==> src/rtl/uartlite_pkg.sv <==
// Shared register map, status/control bit positions and channel state types
// for the UART-Lite AXI4-Lite responder.
package uartlite_pkg;

  localparam logic [1:0] REG_RX   = 2'd0;
  localparam logic [1:0] REG_TX   = 2'd1;
  localparam logic [1:0] REG_STAT = 2'd2;
  localparam logic [1:0] REG_CTRL = 2'd3;

  localparam int STAT_RX_VALID = 0;
  localparam int STAT_RX_FULL  = 1;
  localparam int STAT_TX_EMPTY = 2;
  localparam int STAT_TX_FULL  = 3;
  localparam int STAT_INTR_EN  = 4;
  localparam int STAT_OVERRUN  = 5;

  localparam int CTRL_RST_TX  = 0;
  localparam int CTRL_RST_RX  = 1;
  localparam int CTRL_INTR_EN = 4;

  localparam logic [1:0] RESP_OKAY = 2'b00;

  typedef enum logic [1:0] {
    WR_IDLE,
    WR_GOT_AW,
    WR_GOT_W,
    WR_RESP
  } wr_state_e;

  typedef enum logic {
    RD_IDLE,
    RD_VALID
  } rd_state_e;

  function automatic logic [31:0] stat_word(input logic rx_valid, input logic rx_full,
                                            input logic tx_empty, input logic tx_full,
                                            input logic intr_en, input logic overrun);
    logic [31:0] w;
    w = '0;
    w[STAT_RX_VALID] = rx_valid;
    w[STAT_RX_FULL]  = rx_full;
    w[STAT_TX_EMPTY] = tx_empty;
    w[STAT_TX_FULL]  = tx_full;
    w[STAT_INTR_EN]  = intr_en;
    w[STAT_OVERRUN]  = overrun;
    return w;
  endfunction

endpackage

==> src/rtl/uartlite_responder_fifo.sv <==
// Synchronous FIFO with push/pop/clear. A pop on empty is ignored; a push on
// full only lands when a pop frees the slot in the same cycle. Clear wins.
module uart_fifo #(
  parameter int DEPTH  = 16,
  parameter int DATA_W = 8
) (
  input  logic                       clk,
  input  logic                       rst,
  input  logic                       push_i,
  input  logic                       pop_i,
  input  logic                       clr_i,
  input  logic [DATA_W-1:0]          din_i,
  output logic [DATA_W-1:0]          dout_o,
  output logic                       empty_o,
  output logic                       full_o,
  output logic [$clog2(DEPTH):0]     count_o
);

  localparam int PTR_W = $clog2(DEPTH);
  localparam int CNT_W = PTR_W + 1;

  logic [DATA_W-1:0] mem_q [DEPTH];
  logic [PTR_W-1:0]  wr_ptr_q, wr_ptr_d;
  logic [PTR_W-1:0]  rd_ptr_q, rd_ptr_d;
  logic [CNT_W-1:0]  count_q, count_d;
  logic              push_eff, pop_eff;

  assign empty_o  = (count_q == '0);
  assign full_o   = (count_q == CNT_W'(DEPTH));
  assign count_o  = count_q;
  assign dout_o   = mem_q[rd_ptr_q];
  assign pop_eff  = pop_i && !empty_o;
  assign push_eff = push_i && (!full_o || pop_eff);

  always_comb begin
    wr_ptr_d = wr_ptr_q;
    rd_ptr_d = rd_ptr_q;
    count_d  = count_q;
    if (clr_i) begin
      wr_ptr_d = '0;
      rd_ptr_d = '0;
      count_d  = '0;
    end else begin
      if (push_eff) wr_ptr_d = wr_ptr_q + 1'b1;
      if (pop_eff)  rd_ptr_d = rd_ptr_q + 1'b1;
      count_d = count_q + {{PTR_W{1'b0}}, push_eff} - {{PTR_W{1'b0}}, pop_eff};
    end
  end

  always_ff @(posedge clk or posedge rst) begin
    if (rst) begin
      wr_ptr_q <= '0;
      rd_ptr_q <= '0;
      count_q  <= '0;
    end else begin
      wr_ptr_q <= wr_ptr_d;
      rd_ptr_q <= rd_ptr_d;
      count_q  <= count_d;
    end
  end

  // storage holds data only, so it carries no reset
  always_ff @(posedge clk) begin
    if (push_eff && !clr_i) mem_q[wr_ptr_q] <= din_i;
  end

endmodule

==> src/rtl/uartlite_responder.sv <==
// AXI4-Lite responder exposing the UART-Lite RX/TX FIFOs, STAT and CTRL registers
// to a CPU, with a byte-stream side for a PHY or host model.
module uartlite_responder
  import uartlite_pkg::*;
#(
  parameter int FIFO_DEPTH = 16
) (
  input  logic        clk,
  input  logic        rst,
  input  logic        axi_awvalid,
  output logic        axi_awready,
  input  logic [3:0]  axi_awaddr,
  input  logic        axi_wvalid,
  output logic        axi_wready,
  input  logic [31:0] axi_wdata,
  input  logic [3:0]  axi_wstrb,
  output logic        axi_bvalid,
  input  logic        axi_bready,
  output logic [1:0]  axi_bresp,
  input  logic        axi_arvalid,
  output logic        axi_arready,
  input  logic [3:0]  axi_araddr,
  output logic        axi_rvalid,
  input  logic        axi_rready,
  output logic [31:0] axi_rdata,
  output logic [1:0]  axi_rresp,
  input  logic        rx_in_valid,
  input  logic [7:0]  rx_in_data,
  output logic        tx_out_valid,
  input  logic        tx_out_ready,
  output logic [7:0]  tx_out_data,
  output logic        irq
);

  localparam int CNT_W = $clog2(FIFO_DEPTH) + 1;

  wr_state_e   wr_state_q, wr_state_d;
  rd_state_e   rd_state_q, rd_state_d;
  logic [1:0]  awaddr_q;
  logic [7:0]  wdata_q;
  logic        wstrb0_q;
  logic        commit, ar_hs;
  logic [1:0]  cmt_addr;
  logic [7:0]  cmt_data;
  logic        cmt_strb;
  logic [31:0] rd_word, rdata_q;
  logic        intr_en_q, intr_en_d;
  logic        overrun_q, overrun_d;
  logic        rx_valid_prev_q, tx_empty_prev_q;
  logic        irq_q, irq_d;

  logic             rx_pop, rx_clr, rx_empty, rx_full, rx_valid;
  logic [7:0]       rx_head;
  logic [CNT_W-1:0] rx_count;
  logic             tx_push, tx_pop, tx_clr, tx_empty, tx_full;
  logic [7:0]       tx_head;
  logic [CNT_W-1:0] tx_count;
  logic             stat_rd;
  logic             unused_bits;

  // Write channel: AW and W are captured independently; commit once both are present
  always_comb begin
    wr_state_d  = wr_state_q;
    axi_awready = 1'b0;
    axi_wready  = 1'b0;
    axi_bvalid  = 1'b0;
    commit      = 1'b0;
    case (wr_state_q)
      WR_IDLE: begin
        axi_awready = 1'b1;
        axi_wready  = 1'b1;
        if (axi_awvalid && axi_wvalid) begin
          commit     = 1'b1;
          wr_state_d = WR_RESP;
        end else if (axi_awvalid) begin
          wr_state_d = WR_GOT_AW;
        end else if (axi_wvalid) begin
          wr_state_d = WR_GOT_W;
        end
      end
      WR_GOT_AW: begin
        axi_wready = 1'b1;
        if (axi_wvalid) begin
          commit     = 1'b1;
          wr_state_d = WR_RESP;
        end
      end
      WR_GOT_W: begin
        axi_awready = 1'b1;
        if (axi_awvalid) begin
          commit     = 1'b1;
          wr_state_d = WR_RESP;
        end
      end
      WR_RESP: begin
        axi_bvalid = 1'b1;
        if (axi_bready) wr_state_d = WR_IDLE;
      end
      default: wr_state_d = WR_IDLE;
    endcase
  end

  // Read channel: one outstanding read, data registered at the AR handshake
  always_comb begin
    rd_state_d  = rd_state_q;
    axi_arready = 1'b0;
    axi_rvalid  = 1'b0;
    ar_hs       = 1'b0;
    case (rd_state_q)
      RD_IDLE: begin
        axi_arready = 1'b1;
        if (axi_arvalid) begin
          ar_hs      = 1'b1;
          rd_state_d = RD_VALID;
        end
      end
      RD_VALID: begin
        axi_rvalid = 1'b1;
        if (axi_rready) rd_state_d = RD_IDLE;
      end
      default: rd_state_d = RD_IDLE;
    endcase
  end

  assign cmt_addr = (wr_state_q == WR_GOT_AW) ? awaddr_q : axi_awaddr[3:2];
  assign cmt_data = (wr_state_q == WR_GOT_W) ? wdata_q : axi_wdata[7:0];
  assign cmt_strb = (wr_state_q == WR_GOT_W) ? wstrb0_q : axi_wstrb[0];

  assign tx_push   = commit && (cmt_addr == REG_TX) && cmt_strb;
  assign tx_clr    = commit && (cmt_addr == REG_CTRL) && cmt_data[CTRL_RST_TX];
  assign rx_clr    = commit && (cmt_addr == REG_CTRL) && cmt_data[CTRL_RST_RX];
  assign intr_en_d = (commit && (cmt_addr == REG_CTRL)) ? cmt_data[CTRL_INTR_EN] : intr_en_q;

  assign rx_valid = !rx_empty;
  assign rx_pop   = ar_hs && (axi_araddr[3:2] == REG_RX) && rx_valid;
  assign stat_rd  = ar_hs && (axi_araddr[3:2] == REG_STAT);
  // a fresh overrun in the same cycle as a STAT read survives the clear
  assign overrun_d = (overrun_q && !stat_rd) || (rx_in_valid && rx_full && !rx_pop);

  always_comb begin
    rd_word = '0;
    case (axi_araddr[3:2])
      REG_RX:   rd_word = rx_valid ? {24'b0, rx_head} : 32'b0;
      REG_STAT: rd_word = stat_word(rx_valid, rx_full, tx_empty, tx_full, intr_en_q, overrun_q);
      default:  rd_word = '0;
    endcase
  end

  assign irq_d = intr_en_q && ((rx_valid && !rx_valid_prev_q) || (tx_empty && !tx_empty_prev_q));

  assign tx_out_valid = !tx_empty;
  assign tx_out_data  = tx_head;
  assign tx_pop       = tx_out_valid && tx_out_ready;

  assign axi_bresp = RESP_OKAY;
  assign axi_rresp = RESP_OKAY;
  assign axi_rdata = rdata_q;
  assign irq       = irq_q;

  always_ff @(posedge clk or posedge rst) begin
    if (rst) begin
      wr_state_q      <= WR_IDLE;
      rd_state_q      <= RD_IDLE;
      rdata_q         <= '0;
      intr_en_q       <= 1'b0;
      overrun_q       <= 1'b0;
      rx_valid_prev_q <= 1'b0;
      tx_empty_prev_q <= 1'b1;
      irq_q           <= 1'b0;
    end else begin
      wr_state_q      <= wr_state_d;
      rd_state_q      <= rd_state_d;
      if (ar_hs) rdata_q <= rd_word;
      intr_en_q       <= intr_en_d;
      overrun_q       <= overrun_d;
      rx_valid_prev_q <= rx_valid;
      tx_empty_prev_q <= tx_empty;
      irq_q           <= irq_d;
    end
  end

  always_ff @(posedge clk) begin
    if (axi_awvalid && axi_awready) awaddr_q <= axi_awaddr[3:2];
    if (axi_wvalid && axi_wready) begin
      wdata_q  <= axi_wdata[7:0];
      wstrb0_q <= axi_wstrb[0];
    end
  end

  uart_fifo #(.DEPTH(FIFO_DEPTH), .DATA_W(8)) u_rx_fifo (
    .clk     (clk),
    .rst     (rst),
    .push_i  (rx_in_valid),
    .pop_i   (rx_pop),
    .clr_i   (rx_clr),
    .din_i   (rx_in_data),
    .dout_o  (rx_head),
    .empty_o (rx_empty),
    .full_o  (rx_full),
    .count_o (rx_count)
  );

  uart_fifo #(.DEPTH(FIFO_DEPTH), .DATA_W(8)) u_tx_fifo (
    .clk     (clk),
    .rst     (rst),
    .push_i  (tx_push),
    .pop_i   (tx_pop),
    .clr_i   (tx_clr),
    .din_i   (cmt_data),
    .dout_o  (tx_head),
    .empty_o (tx_empty),
    .full_o  (tx_full),
    .count_o (tx_count)
  );

  assign unused_bits = ^{axi_awaddr[1:0], axi_araddr[1:0], axi_wdata[31:8], axi_wstrb[3:1],
                         rx_count, tx_count};

endmodule

==> config.mk <==
export PLATFORM = ihp-sg13g2
export DESIGN_NAME = uartlite_responder
export DESIGN_NICKNAME = d
export VERILOG_FILES = /design/src/rtl/uartlite_pkg.sv /design/src/rtl/uartlite_responder_fifo.sv /design/src/rtl/uartlite_responder.sv
export SDC_FILE = /design/constraint.sdc
export NUM_CORES = 1
export LEC_CHECK = 0
export BUFFER_PORTS_ARGS = -buffer_cell sg13g2_buf_4
export CAP_MARGIN = 20
export CORE_MARGIN = 20
export CORE_UTILIZATION = 37
export CTS_CLUSTER_SIZE = 5
export DETAILED_ROUTE_END_ITERATION = 10
export GPL_TIMING_DRIVEN = 1
export PLACE_DENSITY_LB_ADDON = 0.08
export SLEW_MARGIN = 0
export SYNTH_ARGS = -nofsm -noshare
export SYNTH_HDL_FRONTEND = slang
export SYNTH_SLANG_ARGS = --single-unit
==> constraint.sdc <==
create_clock -name clk -period 2.1 [get_ports clk]
set_clock_uncertainty 0.05 [all_clocks]
set_input_delay 0.525 -clock clk [delete_from_list [all_inputs] [get_ports clk]]
set_output_delay 0.525 -clock clk [all_outputs]
set_load 0.005 [all_outputs]
==> results.py, run 1 <==
metrics = {
    "timing": {
        "worst_hold_slack_ps": 236,
        "period_needed_ps": 2010,
        "slew_headroom_pct": 74.4,
        "finalSetupViolCount": 0,
        "worst_pin_slew_ps": 643,
        "hold_viol": 0,
        "max_freq_mhz": 497,
        "period_share_pct": 95.8,
        "rsz0062_at_grt": "true",
        "maxSlewViolCount": 0,
        "final.setup.worst_slack_ps": 88.1,
        "drv_fanout": 1,
    },
    "synth": {
        "yosys-top-cells-count": "dfrbpq_1, mux2_1, buf_1, mux4_1, nor2_1",
        "syn_area_um2": 27300,
        "synth.most_common_cell": "dfrbpq_1",
        "synth-seq-cells": 309,
        "ys_top_cells_by_area": "dfrbpq_1, mux2_1, mux4_1",
        "synth_warnings": 1,
        "yosysTopAreaCell": "dfrbpq_1",
        "yosysSeqAreaShare_pct": 55.5,
        "synth.avg_cell_area_um2": 24.0,
        "netlist.area_leader.share_pct": 55.5,
        "ys_types": 33,
        "synthFlopType": "dfrbpq_1",
        "postSynthCellCount": 1135,
    },
    "cts": {
        "cts_buffer_depth": 3,
        "cts.sinks": 309,
        "htree_levels": 4,
        "cts_tree": "built",
        "cts_root_buffer": "buf_8",
        "cts_buffers": 79,
        "path_clk_slew_ps": 20,
        "clk_latency_ps": 390,
        "hold_buffers": 0,
    },
    "run_status": {
        "outcome": "finished with violations",
        "violations": "fanout limit",
    },
    "power_and_ir_drop": {
        "p_seq_share_pct": 47.1,
        "combinationalPowerShare_pct": 22.3,
        "p_leak_nw": 2680,
        "p_per_area_nw_per_um2": 748,
        "power_frac_clock_pct": 30.5,
        "totalPowerFinal_mw": 25.4,
        "power.switching_mw": 5.28,
        "internal-power_mw": 20.1,
        "irDropWorstVdd_mv": 7.43,
        "power.share.switching_pct": 20.8,
    },
    "finish": {
        "antenna_cells": 0,
        "drive_gt1_share_pct": 12.5,
        "stdcell_area_um2": 34000,
        "area_growth_pct": 24.5,
        "fill_cells": 4064,
        "num-nets-final": 1625,
    },
    "setup_path": {
        "crit_path_top_delay_cell": "mux4_1",
        "worst_path_most_repeated_cell": "buf_4",
        "arrival_ps": 1440,
        "cp-start-kind": "flip-flop",
        "path_delay_family": "multiplexers",
        "critPathMaxStageDelay_ps": 230,
        "cp-end-kind": "primary output",
        "worst-path-buf-inv": 3,
        "crit_type": "reg2out",
        "critPathMaxFanout": 8,
        "cp_cell_sequence": "buf_4 > buf_4 > mux4_1 > mux4_1 > buf_4",
        "required_ps": 1520,
    },
    "min_path": {
        "hold_class": "in2reg",
    },
    "die": {
        "num_tap_cells": 0,
        "die_x_um": 312,
        "initial_core_util_pct": 37.5,
        "core.rowCount": 71,
        "dieArea_um2": 97000,
        "coreArea_um2": 72800,
        "die_h_um": 312,
        "ioPinCount": 112,
    },
    "place": {
        "place_hpwl_um": 37200,
        "gp_congestion": 0.495,
        "port_buffers": 52,
        "pre_cts_slack_ps": -45.8,
        "post_dp_cell_area_um2": 30200,
    },
    "grt": {
        "track_usage_pct": 6.97,
        "overflow": 0,
        "antenna_found_initial": 0,
        "grt_pass1_wl_um": 76900,
        "grt_pass1_vias": 10288,
        "grt_max_degree": 17,
    },
    "routing": {
        "wl_per_cell_um": 32.9,
        "drtIter0Drc": 260,
        "wirelength_um": 51400,
        "firstDrtPassIters": 4,
        "drc_errors": 0,
        "ant_nets": 0,
        "viasPerCell": 5.80,
        "num_vias": 9073,
    },
    "flow_run": {
        "maxCapViolCount": 0,
    },
}
==> worst register-to-register path: cells and delay by family (launching register included) <==
kind,cells,stage delay (ps)
compound gates,1,180
flops,1,250
buf+inv,4,600
simple gates,3,460
mux,1,190
==> worst paths after layout <==
kind	slack [ps]	to	from	cells after the start
max	90	tx_out_data[6]	u_tx_fifo.rd_ptr_q[1]	5
min	240	wr_state_q[1]	axi_bready	2
max reg2reg	250	u_tx_fifo.mem_q[3][7]	wr_state_q[0]	9
min reg2reg	240	axi_rdata[6]	axi_rdata[6]	2
max in group asynchronous	1160	u_tx_fifo.rd_ptr_q[1]	rst	4
min in group asynchronous	400	u_rx_fifo.rd_ptr_q[1]	rst	2
==> per-stage QoR <==
stage | cells | TNS [ps] | util, %
global route | 1565 | -81.7 | 46.7
CTS | 1562 | 0 | 46.6
global placement | 1480 | -93.4 | 41.5
detailed placement | 1480 | -610 | 41.5
finish | 1565 | 0 | 46.7
floorplan | 1428 | 0 | -
==> power by group through the flow <==
stage                     clock network (mW)  registers (mW)  logic (mW)
after floorplan                            0            11.6        4.51
after global placement                     0            12.0        5.64
after detailed placement                   0            12.1        5.66
after CTS                               7.85            12.0        5.72
after global routing                    8.10            12.2        6.18
final                                   7.76            12.0        5.67
==> logic make-up after synthesis <==
| kind of cell | synth area share [%] |
|---|---|
| AO/OA/AOI/OAI | 2.71 |
| XOR/XNOR | 0.585 |
| buffers and inverters | 5.63 |
| flip-flops | 55.5 |
| multiplexers | 28.9 |
| other | 0.0532 |
| AND/OR/NAND/NOR | 6.63 |
==> placed cells by master, fill, tap and decap left out, types with 10 or more instances in the layout <==
| cell type | synthesis | routed |
|---|---|---|
| nand2_1 | 31 | 31 |
| and3_1 | 12 | 12 |
| mux2_1 | 296 | 296 |
| nand2b_1 | 10 | 10 |
| tielo | 1 | 28 |
| a21oi_1 | 20 | 20 |
| buf_16 | 0 | 80 |
| o21ai_1 | 25 | 25 |
| inv_1 | 26 | 27 |
| mux4_1 | 66 | 66 |
| buf_1 | 100 | 99 |
| nor3_1 | 23 | 23 |
| nor2_1 | 42 | 42 |
| nor2b_1 | 20 | 20 |
| dfrbpq_1 | 309 | 307 |
| a22oi_1 | 14 | 14 |
| tiehi | 1 | 267 |
| buf_8 | 4 | 15 |
| buf_2 | 28 | 27 |
| and2_1 | 10 | 10 |
| nand3_1 | 19 | 19 |
| buf_4 | 22 | 69 |
==> repair_timing <==
| action | 4_1_cts | 5_1_grt |
|---|---|---|
| resized for setup | 6 | 2 |
| gates cloned | 0 | 0 |
| pin swaps | 0 | 0 |
| endpoints found under the setup margin | 8 | 5 |
| setup buffers | 0 | 3 |
==> flip-flops by register name, summed over array words and instances, names as in the netlist, 4 cells and up <==
name                cells
u_rx_fifo.mem_q       128
u_tx_fifo.wr_ptr_q      4
u_rx_fifo.rd_ptr_q      4
u_tx_fifo.count_o       5
wdata_q                 8
u_rx_fifo.count_o       5
u_tx_fifo.mem_q       128
u_rx_fifo.wr_ptr_q      4
axi_rdata               8
u_tx_fifo.rd_ptr_q      4
==> area by class of cell <==
cell class                 count  area, um2  share of cell area [%]
tie                          295       2140                    6.30
inverter                      26        142                   0.417
clock buffer                  81       3650                    10.8
sequential                   309      15100                    44.6
timing repair buffer         209       2300                    6.76
clock inverter                 1       5.44                  0.0160
multi-input combinational    644      10600                    31.2
==> per-layer routing <==
metal	GRT usage (%)	vias to the layer above	wire, um
Metal1	-	4933	-
Metal4	0.0786	2	335
Metal2	14.9	4078	25000
Metal5	0	-	3
Metal3	13.0	60	26000
Power figures use the tool's default switching activity.
==> inputs of run 2 (changes only) <==
--- a/config.mk
+++ b/config.mk
@@ -13,6 +13,7 @@
 export DETAILED_ROUTE_END_ITERATION = 10
 export GPL_TIMING_DRIVEN = 1
 export PLACE_DENSITY_LB_ADDON = 0.08
+export REMOVE_ABC_BUFFERS = 1
 export SLEW_MARGIN = 0
 export SYNTH_ARGS = -nofsm -noshare
 export SYNTH_HDL_FRONTEND = slang
==> results.py, run 2 (same netlist as run 1, synthesis figures left out) <==
metrics = {
    "place": {
        "dp_cells": 1479,
        "gp_congestion": 0.475,
        "place_hpwl_um": 36400,
        "port_buffers": 52,
    },
    "routing": {
        "num_vias": 9156,
        "drtIter0Drc": 313,
        "firstDrtPassIters": 4,
        "metal3_length_um": 26000,
        "viasPerCell": 5.85,
        "wirelength_um": 50800,
        "metal2_length_um": 24500,
        "wl_metal4_um": 262,
        "wl_per_cell_um": 32.5,
        "drc_errors": 0,
        "ant_nets": 0,
    },
    "cts": {
        "path_clk_slew_ps": 20,
        "htree_levels": 4,
        "cts_buffers": 79,
        "cts.sinks": 309,
        "cts_tree": "built",
        "clk_latency_ps": 400,
        "cts_root_buffer": "buf_8",
        "cts_buffer_depth": 3,
        "hold_buffers": 0,
    },
    "power_and_ir_drop": {
        "power.share.switching_pct": 20.9,
        "p_per_area_nw_per_um2": 748,
        "irDropWorstVdd_mv": 14.3,
        "combinationalPowerShare_pct": 22.6,
        "internal-power_mw": 20.1,
        "p_seq_share_pct": 46.8,
        "power_frac_clock_pct": 30.6,
        "p_leak_nw": 2670,
        "power.switching_mw": 5.31,
    },
    "die": {
        "core.rowCount": 71,
        "ioPinCount": 112,
        "dieArea_um2": 97000,
        "die_h_um": 312,
        "initial_core_util_pct": 37.5,
        "num_tap_cells": 0,
        "die_x_um": 312,
        "coreArea_um2": 72800,
    },
    "finish": {
        "antenna_cells": 0,
        "num-nets-final": 1624,
        "final_cell_mix": "dfrbpq_1, mux2_1, tiehi",
        "final_cell_count_no_fill": 1564,
        "drive_gt1_share_pct": 12.9,
        "area_growth_pct": 24.8,
        "final_common_cell": "dfrbpq_1",
        "fill_cells": 4093,
        "reg_top3": "u_rx_fifo.mem_q (128), u_tx_fifo.mem_q (128)",
    },
    "flow_run": {
        "maxCapViolCount": 0,
    },
    "setup_path": {
        "critPathMaxFanout": 8,
        "critPathMaxStageDelay_ps": 220,
        "cp-end-kind": "primary output",
        "cp_cell_sequence": "buf_2 > buf_8 > mux4_1 > mux4_1 > buf_4",
        "path_delay_family": "multiplexers",
        "required_ps": 1520,
        "crit_path_top_delay_cell": "mux4_1",
        "crit_type": "reg2out",
        "worst_path_most_repeated_cell": "mux4_1",
        "arrival_ps": 1390,
        "worst-path-buf-inv": 3,
        "cp-start-kind": "flip-flop",
    },
    "min_path": {
        "hold_class": "reg2reg",
    },
    "grt": {
        "overflow": 0,
        "track_usage_pct": 6.95,
        "grt_pass1_wl_um": 77000,
        "antenna_found_initial": 0,
        "grt_max_degree": 17,
        "grt_pass1_vias": 10236,
    },
    "timing": {
        "tns_ps": 0,
        "rsz0062_at_grt": "false",
        "worst_pin_slew_ps": 364,
        "max_freq_mhz": 508,
        "period_share_pct": 93.7,
        "slew_headroom_pct": 85.5,
        "period_needed_ps": 1970,
        "finalSetupViolCount": 0,
        "hold_viol": 0,
        "maxSlewViolCount": 0,
        "drv_fanout": 1,
    },
    "run_status": {
        "violations": "fanout limit",
        "outcome": "finished with violations",
    },
}
run 2: path summary, 6_finish.rpt:
check / from / endpoint / slack [ps] / cells after the start
setup / recovery: u_tx_fifo.rd_ptr_q[1] / tx_out_data[7] / 130 / 5
hold reg to reg: axi_rdata[7] / axi_rdata[7] / 230 / 2
min in group asynchronous: rst / axi_rdata[4] / 380 / 2
hold / removal: axi_rdata[7] / axi_rdata[7] / 230 / 2
max in group asynchronous: rst / u_tx_fifo.rd_ptr_q[3] / 1140 / 4
setup reg to reg: wr_state_q[0] / u_tx_fifo.mem_q[15][5] / 310 / 8
run 2: timing repair:
action,in CTS,in global routing
endpoints found under the setup margin,8,8
gates cloned,0,0
setup buffers,0,3
gates resized for setup,7,7
run 2: metrics by stage:
stage                     cell area (um2)  total power [mW]  hold WS [ps]  worst slack (ps)  util (%)
final                               34000              25.5           233               133      46.8
after global routing                34000              26.6           194              2.27      46.8
after CTS                           33900              25.6           195             -18.4      46.6
after detailed placement            30300              17.7           232              70.7      41.6
after global placement              30300              17.7           231              75.8      41.6
after floorplan                     28000              16.0           217              -559         -
run 2: power groups by stage:
stage | clock network, mW | registers, mW | logic, mW
2_1_floorplan | 0 | 12.0 | 3.96
3_3_place_gp | 0 | 12.0 | 5.66
3_5_place_dp | 0 | 12.0 | 5.69
4_1_cts | 7.87 | 12.0 | 5.76
5_1_grt | 8.13 | 12.1 | 6.30
6_report | 7.79 | 11.9 | 5.75
run 2: per-layer routing:
| layer | vias up | part of all wire (%) | GRT usage [%] |
|---|---|---|---|
| Metal5 | - | 0 | 0 |
| Metal4 | 0 | 0.52 | 0 |
| Metal3 | 65 | 51 | 12.9 |
| Metal2 | 4175 | 48 | 15.1 |
| Metal1 | 4916 | - | - |
run 2: layout make-up:
class	count	area, um2	area share, %
repair buffers	208	2360	6.95
flip-flops and latches	309	15100	44.5
tie cells	295	2140	6.29
clock buffers	81	3650	10.7
multi-input cells	644	10600	31.1
clock inverters	1	5.44	0.0160
inverters	26	142	0.416
run 2: worst register-to-register path, stage delays in order (launching register included):
cell and delay (ps):
dfrbpq_1 240, nor2b_2 170, nand3_1 210, a221oi_1 200, buf_2 140, buf_1 140, nand4_1 140, buf_2 210
mux2_1 170
